[config.mk]
export PLATFORM = ihp-sg13g2
export DESIGN_NAME = sequenciador_pc
export DESIGN_NICKNAME = d
export VERILOG_FILES = /design/src/rtl/sequenciador_pc.sv
export SDC_FILE = /design/constraint.sdc
export NUM_CORES = 1
export LEC_CHECK = 0
export ABC_AREA = 1
export BUFFER_PORTS_ARGS = -buffer_cell sg13g2_buf_2
export CORE_MARGIN = 20
export CORE_UTILIZATION = 45
export CTS_BUF_LIST = sg13g2_buf_4
export DETAILED_ROUTE_END_ITERATION = 6
export GPL_TIMING_DRIVEN = 0
export PLACE_DENSITY = 0.74
export RECOVER_POWER = 50
export SLEW_MARGIN = 10
export SYNTH_ARGS = -nofsm -noshare
export SYNTH_HDL_FRONTEND = slang
export SYNTH_SLANG_ARGS = --single-unit
[constraint.sdc]
create_clock -name i_clock -period 5.28 [get_ports i_clock]
set_clock_uncertainty 0.1 [all_clocks]
set_input_delay 0 -clock i_clock [delete_from_list [all_inputs] [get_ports i_clock]]
set_output_delay 0 -clock i_clock [all_outputs]
set_load 0.05 [all_outputs]
[src/rtl/sequenciador_pc.sv]
// sequenciador_pc: program-counter sequencer for the single-cycle lab CPU.
// Owns the PC register, selects the next address (jump > jump-register >
// taken branch > halt/input hold > increment) and runs the RUN / WAIT_IN /
// HALTED stall machine.
// Optional feature macro: SEQ_PC_INSTR_COUNT_EN adds the o_instr_count output,
// a count of the edges at which the PC was loaded.
module sequenciador_pc #(
    parameter int                    DATA_WIDTH = 32,
    parameter logic [DATA_WIDTH-1:0] RESET_ADDR = '0
) (
    input  logic                  i_clock,
    input  logic                  i_reset,
    input  logic                  i_jump,
    input  logic                  i_jump_reg,
    input  logic                  i_branch,
    input  logic                  i_branch_cond,
    input  logic                  i_halt,
    input  logic                  i_input_req,
    input  logic                  i_input_ack,
    input  logic                  i_resume,
    input  logic [DATA_WIDTH-1:0] i_target,
    input  logic [DATA_WIDTH-1:0] i_reg_target,
    output logic [DATA_WIDTH-1:0] o_pc,
    output logic [DATA_WIDTH-1:0] o_pc_plus1,
    output logic [1:0]            o_state,
    output logic                  o_stall,
`ifdef SEQ_PC_INSTR_COUNT_EN
    output logic [31:0]           o_instr_count,
`endif
    output logic                  o_input_latch
);

    typedef enum logic [1:0] {
        ST_RUN     = 2'b00,
        ST_WAIT_IN = 2'b01,
        ST_HALTED  = 2'b10
    } state_t;

    state_t                  r_state;
    state_t                  w_state_next;
    logic [DATA_WIDTH-1:0]   r_pc;
    logic [DATA_WIDTH-1:0]   w_pc_next;
    logic [DATA_WIDTH-1:0]   w_pc_inc;
    logic                    r_ack_prev;
    logic                    w_ack_edge;
    logic                    w_pc_load;
    logic                    w_input_latch;

    // The confirm button must see a fresh rising edge; a level held over
    // from before WAIT_IN was entered does not count.
    assign w_ack_edge = i_input_ack & ~r_ack_prev;
    assign w_pc_inc   = r_pc + 1'b1;

    // State register, PC and button history; reset overrides everything.
    always_ff @(posedge i_clock) begin
        if (i_reset) begin
            r_state    <= ST_RUN;
            r_pc       <= RESET_ADDR;
            r_ack_prev <= 1'b0;
        end else begin
            r_state    <= w_state_next;
            r_pc       <= w_pc_next;
            r_ack_prev <= i_input_ack;
        end
    end

    // Next-state / next-PC selection with fixed strobe priority in RUN.
    always_comb begin
        w_state_next  = r_state;
        w_pc_next     = r_pc;
        w_pc_load     = 1'b0;
        w_input_latch = 1'b0;
        case (r_state)
            ST_RUN: begin
                w_pc_load = 1'b1;
                if (i_jump) begin
                    w_pc_next = i_target;
                end else if (i_jump_reg) begin
                    w_pc_next = i_reg_target;
                end else if (i_branch && i_branch_cond) begin
                    w_pc_next = i_target;
                end else if (i_halt) begin
                    w_pc_load    = 1'b0;
                    w_state_next = ST_HALTED;
                end else if (i_input_req) begin
                    w_pc_load    = 1'b0;
                    w_state_next = ST_WAIT_IN;
                end else begin
                    w_pc_next = w_pc_inc;
                end
            end
            ST_WAIT_IN: begin
                if (w_ack_edge) begin
                    // The switch value is written at the same edge the PC advances.
                    w_input_latch = ~i_reset;
                    w_pc_load     = 1'b1;
                    w_pc_next     = w_pc_inc;
                    w_state_next  = ST_RUN;
                end
            end
            ST_HALTED: begin
                if (i_resume) begin
                    w_pc_load    = 1'b1;
                    w_pc_next    = w_pc_inc;
                    w_state_next = ST_RUN;
                end
            end
            default: begin
                w_state_next = ST_RUN;
            end
        endcase
    end

`ifdef SEQ_PC_INSTR_COUNT_EN
    logic [31:0] r_instr_count;

    // Counts PC loads; frozen while stalled, wraps naturally at 2^32.
    always_ff @(posedge i_clock) begin
        if (i_reset) begin
            r_instr_count <= '0;
        end else if (w_pc_load) begin
            r_instr_count <= r_instr_count + 32'd1;
        end
    end

    assign o_instr_count = r_instr_count;
`endif

    assign o_pc          = r_pc;
    assign o_pc_plus1    = w_pc_inc;
    assign o_state       = r_state;
    assign o_stall       = (r_state != ST_RUN);
    assign o_input_latch = w_input_latch;

endmodule

==> results of run 1 <==
stage by stage:
stage	utilization	cells	worst slack [ns]	cell area [µm²]
after global routing	0.657	726	1.08	7740
after CTS	0.665	726	1.85	7840
final	0.657	726	1.49	7740
after floorplan	-	523	2.31	5880
after detailed placement	0.624	692	2.00	7360
after global placement	0.605	661	2.08	7130
area by class of cell:
type,instances,area [µm²]
Clock inverter,5,27.2
Sequential cell,35,1710
Timing Repair Buffer,189,1720
Multi-Input combinational cell,381,3440
Buffer,31,225
Fill cell,704,4040
Clock buffer,9,131
Inverter,41,225
Tie cell,35,254
cell families (layout without fill, tap and decap cells):
| family | Yosys count | count (layout) | synth area share |
|---|---|---|---|
| buffers and inverters | 72 | 275 | 0.0799 |
| DFF | 35 | 35 | 0.304 |
| other | 1 | 35 | 0.00129 |
| xor gates and xnor gates | 17 | 17 | 0.0438 |
| and+or+nand+nor | 209 | 209 | 0.306 |
| AOI/OAI and AO/OA | 155 | 155 | 0.265 |
registers in the layout, summed over array words and instances (netlist names):
register,count
o_state,2
r_ack_prev,1
o_pc,32
where the power goes:
group	internal, mW	switching, mW
Combinational	0.117	0.269
Sequential	0.406	0.0259
Clock	0.0653	0.0700
worst max-delay path, cell delays in order, from the launching register on:
cell and delay [ns]:
dfrbpq_1 0.22, nand2_1 0.12, nor3_1 0.27, nand4_1 0.31, nor3_1 0.37, nand4_1 0.33
nor3_2 0.22, nand4_1 0.31, nor3_2 0.23, nand4_1 0.35, nor3_2 0.15, buf_1 0.19
nand3_1 0.13, nand2_1 0.07, nand2_1 0.06, buf_2 0.14
metal layers:
layer	wire (µm)	vias up
Metal5	0	-
Metal4	865	0
Metal3	8660	169
Metal2	9010	1877
Metal1	-	2118
worst min-delay path by stage:
stage	startpoint	endpoint	slack, ns
after floorplan	i_input_ack	r_ack_prev	0.006
after global placement	i_input_ack	r_ack_prev	0.09
after detailed placement	i_reset	o_pc[7]	0.07
after CTS	i_target[1]	o_pc[1]	0.0001
after global routing	i_target[7]	o_pc[7]	0.003
final	i_reg_target[3]	o_pc[3]	0.0006
placed cells by master, fill, tap and decap left out, types with 3 or more instances in the layout:
cell / n
a21oi_1: 76
dfrbpq_1: 35
a22oi_1: 7
dlygate4sd3_1: 20
nor3_1: 5
nand2_2: 4
a221oi_1: 8
nor3_2: 3
a21oi_2: 3
nand4_1: 7
buf_4: 9
nor2_1: 44
a21o_1: 4
xor2_1: 6
buf_2: 94
buf_1: 106
nand2_1: 88
nor2b_1: 17
nand3_1: 28
inv_1: 45
nand2b_1: 12
xnor2_1: 11
o21ai_1: 57
tiehi: 35
timing repair:
action,4_1_cts,5_1_grt
hold buffers,20,0
endpoints found under the hold margin,14,0
setup buffers,0,0
==> flow_summary.json, run 1 <==
{
  "yosysMostFrequentCell": "nand2_1",
  "globalRoutemetal3Util": 0.174,
  "finalNetCount": 797,
  "wire_per_inst_um": 25.5,
  "synth_top_area_cell": "dfrbpq_1",
  "synth_common_cells": "nand2_1, a21oi_1, o21ai_1",
  "die-area_um2": 23100,
  "antenna_found_initial": 0,
  "postSynthCellCount": 489,
  "clk_path_buf_depth": 2,
  "synth-seq-cells": 35,
  "drv_cap": 0,
  "insertedDiodeCount": 0,
  "drc": 0,
  "viasPerCell": 5.74,
  "wl_um": 18500,
  "tap_cells": 0,
  "finalSetupTns_ns": 0,
  "rr_startpoint": "o_pc[1]",
  "r2r_cells": 15,
  "die-width_um": 152,
  "r2r-end": "o_pc[30]",
  "rsz0062_at_grt": "false",
  "num_rows": 28,
  "drv_fanout": 0,
  "ctsHtreeMaxLevel": 3,
  "start_kind": "register",
  "leakagePower_nw": 281,
  "startpoint": "o_pc[1]",
  "synth_area_leaders": "dfrbpq_1, a21oi_1, nand2_1",
  "busiest_layer": "Metal2",
  "powerDensity_nw_per_um2": 123,
  "period_share": 0.718,
  "core_area_um2": 11800,
  "io_pins": 142,
  "min_period_ns": 3.79,
  "io_buffer_count": 138,
  "cts_sinks": 35,
  "area_delta_synth_final_pct": 37.5,
  "cp-end-kind": "output port",
  "holdWs_ns": 0.000635,
  "criticalPathCategory": "reg -> out",
  "status": "completed",
  "hold_path_depth": 4,
  "required_ns": 5.18,
  "grt_first_pass_wirelength_um": 27800,
  "postCtsResizedCells": 0,
  "finalHoldViolCount": 0,
  "drtIter0Drc": 287,
  "cts-root-buf": "buf_4",
  "clk_pin_slew_worst_paths_ns": 0.04,
  "slew_headroom": 0.837,
  "synth.cell_area_um2": 5630,
  "hp-class": "in -> reg",
  "crit_path_end": "o_pc_plus1[29]",
  "ir_drop_v": 0.00190,
  "grt_pass1_vias": 4047,
  "yosysUniqueCellTypes": 23,
  "grtUsagemetal4": 0,
  "r2r_slack_ns": 1.60,
  "drt_pre_antenna_iters": 4,
  "hpwl_um": 15200,
  "overflow": 0,
  "gp_congestion": 0.597,
  "total_power_uw": 954,
  "die_h_um": 152,
  "track_usage": 0.106,
  "yosysSeqAreaShare": 0.304,
  "yosys_warnings": 1,
  "clkLatencyLatePin_ns": 0.23,
  "worstPathArrival_ns": 3.69,
  "path_max_fanout": 8,
  "grt_max_degree": 9,
  "max_clock_freq_mhz": 264,
  "metal2_usage": 0.261,
  "syn_area_per_cell_um2": 11.5,
  "numCtsBuffers": 9,
  "tightest_slew_ns": 0.408,
  "synth_top_area_frac": 0.304,
  "initial_core_util": 0.478,
  "final-max-slew-violation-count": 0,
  "cts_tree": "built",
  "setup_viol": 0,
  "ys.flop_type": "dfrbpq_1",
  "drive_gt1_frac": 0.158,
  "num_vias": 4164,
  "ant_nets": 0
}
Note: power is estimated with default switching activity, not from simulation.
==> inputs of run 2 (changes only) <==
- clock period: 5.28 -> 3.5 ns (I/O delays scaled with it)
==> flow_summary.json, run 2 (same netlist as run 1, synthesis figures left out) <==
{
  "final-max-slew-violation-count": 0,
  "insertedDiodeCount": 0,
  "final_cell_mix": "buf_1, buf_2, nand2_1",
  "setup_viol": 0,
  "tap_cells": 0,
  "start_kind": "register",
  "path_max_fanout": 8,
  "gp_congestion": 0.597,
  "finalHoldViolCount": 0,
  "hp-class": "in -> reg",
  "grt_first_pass_wirelength_um": 27800,
  "numCtsBuffers": 9,
  "hpwl_um": 15200,
  "criticalPathCategory": "reg -> out",
  "worstPathArrival_ns": 3.10,
  "max_clock_freq_mhz": 312,
  "drive_gt1_frac": 0.164,
  "num_vias": 4202,
  "drv_cap": 0,
  "die-width_um": 152,
  "wl_metal4_um": 929,
  "period_share": 0.914,
  "initial_core_util": 0.478,
  "largest_register_ff_count": 32,
  "total_power_mw": 1.44,
  "drt_pre_antenna_iters": 4,
  "antenna_found_initial": 0,
  "cts_tree": "built",
  "fillers": 701,
  "setup_ws_ns": 0.299,
  "grt_max_degree": 9,
  "drtIter0Drc": 276,
  "num_rows": 28,
  "wire_per_inst_um": 25.4,
  "ant_nets": 0,
  "postCtsResizedCells": 0,
  "clk_pin_slew_worst_paths_ns": 0.04,
  "final_common_cell": "buf_1",
  "tightest_slew_ns": 0.412,
  "track_usage": 0.106,
  "cts_sinks": 35,
  "clk_path_buf_depth": 2,
  "finalNetCount": 801,
  "drv_fanout": 0,
  "ir_drop_v": 0.00288,
  "wl_metal2_um": 8940,
  "cts-root-buf": "buf_4",
  "clkLatencyLatePin_ns": 0.23,
  "overflow": 0,
  "io_buffer_count": 138,
  "cp-end-kind": "output port",
  "die_h_um": 152,
  "required_ns": 3.40,
  "dr_wl_metal3_um": 8650,
  "die-area_um2": 23100,
  "powerDensity_nw_per_um2": 184,
  "status": "completed",
  "drc": 0,
  "design_area_um2": 7800,
  "viasPerCell": 5.76,
  "io_pins": 142,
  "grt_pass1_vias": 4047,
  "slew_headroom": 0.836,
  "min_period_ns": 3.20,
  "area_delta_synth_final_pct": 38.5,
  "ctsHtreeMaxLevel": 3,
  "pre_cts_slack_ns": 0.215,
  "core_area_um2": 11800,
  "wl_um": 18600,
  "leakagePower_nw": 278,
  "place_area_um2": 7360
}
[run 2: final cells by class]
cell class | count | area (µm²) | share of cell area
Multi-Input combinational cell | 381 | 3460 | 0.444
Timing Repair Buffer | 193 | 1760 | 0.226
Sequential cell | 35 | 1710 | 0.220
Tie cell | 35 | 254 | 0.0326
Buffer | 31 | 225 | 0.0288
Inverter | 41 | 225 | 0.0288
Clock buffer | 9 | 131 | 0.0167
Clock inverter | 5 | 27.2 | 0.00349
[run 2: power breakdown]
group	internal [mW]	switching (mW)
logic	0.177	0.407
clock network	0.0985	0.104
registers	0.612	0.0393
total	0.887	0.550
[run 2: through the flow]
step | hold WS, ns | util | cells | setup TNS [ns]
after floorplan | 0.00580 | - | 523 | 0
after CTS | 0.000133 | 0.665 | 726 | 0
after global placement | 0.0866 | 0.605 | 661 | 0
after detailed placement | 0.0665 | 0.624 | 692 | 0
after global routing | 0.00257 | 0.662 | 730 | -0.0122
final | 0.0116 | 0.662 | 730 | 0
[run 2: worst max-delay path, cell delays in order (launching register included)]
cell,delay [ns]
dfrbpq_1,0.23
nand2_2,0.10
nor3_2,0.15
nand4_1,0.28
nor3_2,0.23
nand4_1,0.29
nor3_2,0.21
nand4_1,0.14
buf_2,0.12
nor3_2,0.15
nand4_1,0.18
buf_4,0.13
nor3_2,0.09
buf_1,0.18
nand3_1,0.13
nand2_1,0.07
nand2_1,0.06
buf_2,0.14
[run 2: worst paths after layout]
path	start	to	slack, ns	cells past startpoint
worst max-delay path	o_pc[1]	o_pc_plus1[29]	0.30	17
worst min-delay path	i_reg_target[3]	o_pc[3]	0.01	4
worst max register to register	o_pc[1]	o_pc[30]	0.41	17
worst min register to register	o_pc[14]	o_pc[14]	0.24	2
[run 2: per-layer routing]
| layer | share of wire | vias up | global-route usage |
|---|---|---|---|
| Metal1 | - | 2126 | - |
| Metal2 | 0.48 | 1899 | 0.261 |
| Metal3 | 0.47 | 173 | 0.174 |
| Metal4 | 0.050 | 4 | 0 |
| Metal5 | 0.0019 | - | 0 |
[run 2: timing repair]
action,in CTS,in global routing
setup buffers,0,4
hold buffers,20,0
setup endpoints to repair,0,12
hold endpoints to repair,14,0
==> inputs of run 3 (changes only) <==
- ABC_CLOCK_PERIOD_IN_PS: default -> 3500
- CORE_UTILIZATION: 45 -> 50
- PLACE_DENSITY: 0.74 -> 0.81
==> flow_summary.json, run 3 (same netlist as run 1, synthesis figures left out) <==
{
  "finalHoldViolCount": 0,
  "cts_sinks": 35,
  "max_clock_freq_mhz": 311,
  "rsz0062_at_grt": "false",
  "wl_um": 18300,
  "slew_headroom": 0.827,
  "largest_register_ff_count": 32,
  "dp_cells": 692,
  "post-route-util": 0.724,
  "status": "completed",
  "clk_pin_slew_worst_paths_ns": 0.05,
  "start_kind": "register",
  "initial_core_util": 0.523,
  "drive_gt1_frac": 0.161,
  "required_ns": 3.40,
  "hp-class": "in -> reg",
  "finalNetCount": 802,
  "area_delta_synth_final_pct": 38.4,
  "core_area_um2": 10800,
  "criticalPathCategory": "reg -> out",
  "tap_cells": 0,
  "drc": 0,
  "pre_cts_slack_ns": 0.302,
  "holdWs_ns": 0.0264,
  "num_vias": 4227,
  "gp_congestion": 0.581,
  "cts_tree": "built",
  "die-width_um": 146,
  "antenna_found_initial": 0,
  "viasPerCell": 5.78,
  "final_cell_mix": "buf_1, buf_2, nand2_1",
  "clk_path_buf_depth": 2,
  "path_max_fanout": 8,
  "die-area_um2": 21400,
  "leakagePower_nw": 215,
  "worstPathArrival_ns": 3.12,
  "period_share": 0.920,
  "cp_cell_sequence": "nand2_2 -> nor3_2 -> nand4_1 -> buf_2 -> nor3_2 -> nand4_1 -> nor3_2 -> nand4_1 -> nor3_2 -> nand4_1 -> buf_2 -> nor3_2 -> buf_1 -> nand4_1 -> nand2_1 -> buf_2",
  "track_usage": 0.113,
  "wl_metal4_um": 1000,
  "dr_wl_metal3_um": 8190,
  "finalSetupTns_ns": 0,
  "clkLatencyLatePin_ns": 0.23,
  "powerDensity_nw_per_um2": 185,
  "ir_drop_v": 0.00240,
  "grt_max_degree": 9,
  "overflow": 0,
  "cp-end-kind": "output port",
  "final-instance-count-excl-fill": 731,
  "num_rows": 27,
  "wl_metal2_um": 9020,
  "die_h_um": 146,
  "min_period_ns": 3.22,
  "cts-root-buf": "buf_4",
  "grt_first_pass_wirelength_um": 27300,
  "wire_per_inst_um": 25.0,
  "drv_fanout": 0,
  "ctsHtreeMaxLevel": 3,
  "critPathSlowestCell": "nand4_1",
  "grt_pass1_vias": 4121,
  "numCtsBuffers": 9,
  "final-max-slew-violation-count": 0,
  "hpwl_um": 14800,
  "drt_pre_antenna_iters": 4,
  "io_pins": 142,
  "cpPeakStageDelay_ns": 0.29,
  "setup_ws_ns": 0.280,
  "insertedDiodeCount": 0,
  "io_buffer_count": 138,
  "drv_cap": 0,
  "ant_nets": 0,
  "setup_viol": 0,
  "tightest_slew_ns": 0.433,
  "drtIter0Drc": 326,
  "r2r_slack_ns": 0.42,
  "final_common_cell": "buf_1"
}
-- run 3: changes by cell type in the layout (fill, tap and decap cells not counted), sizes merged --
cell  before  now
buf      213  214
-- run 3: worst max-delay path: cells and delay by family, from the launching register on --
kind          cells  cell delay, ns
flops             1            0.23
simple gates     12            2.06
buf+inv           4            0.59
-- run 3: layer usage --
| metal | vias to the layer above | track usage | share of wire |
|---|---|---|---|
| Metal3 | 202 | 0.181 | 0.45 |
| Metal5 | - | 0 | 0.0022 |
| Metal2 | 1906 | 0.283 | 0.49 |
| Metal4 | 4 | 0.000216 | 0.055 |
| Metal1 | 2115 | - | - |
-- run 3: worst paths after layout --
| kind | start | endpoint | depth (start not counted) |
|---|---|---|---|
| setup / recovery | o_pc[1] | o_pc_plus1[30] | 16 |
| hold / removal | i_target[8] | o_pc[8] | 5 |
| setup reg to reg | o_pc[1] | o_pc[30] | 17 |
| hold reg to reg | o_pc[14] | o_pc[14] | 2 |
-- run 3: report_power, final --
| group | internal (mW) | switching, mW |
|---|---|---|
| clock | 0.0987 | 0.110 |
| sequential | 0.612 | 0.0395 |
| combinational | 0.177 | 0.409 |
-- run 3: area by class of cell --
class | count | area (µm²)
buffer | 31 | 225
fill | 617 | 2980
inverter | 41 | 225
timing repair buffer | 194 | 1760
multi-input combinational | 381 | 3460
clock buffer | 9 | 131
clock inverter | 5 | 27.2
sequential | 35 | 1710
tie | 35 | 254
-- run 3: timing repair --
| item | in CTS | in global routing |
|---|---|---|
| setup buffers | 0 | 5 |
| hold buffers | 20 | 0 |
| endpoints found under the hold margin | 14 | 0 |
| endpoints found under the setup margin | 0 | 11 |
| resized for setup | 0 | 0 |
-- run 3: per-stage QoR --
step	total power, mW	instance area [µm²]
after floorplan	1.04	5880
after global routing	1.51	7800
after detailed placement	1.24	7360
final	1.45	7800
after global placement	1.21	7130
after CTS	1.46	7840
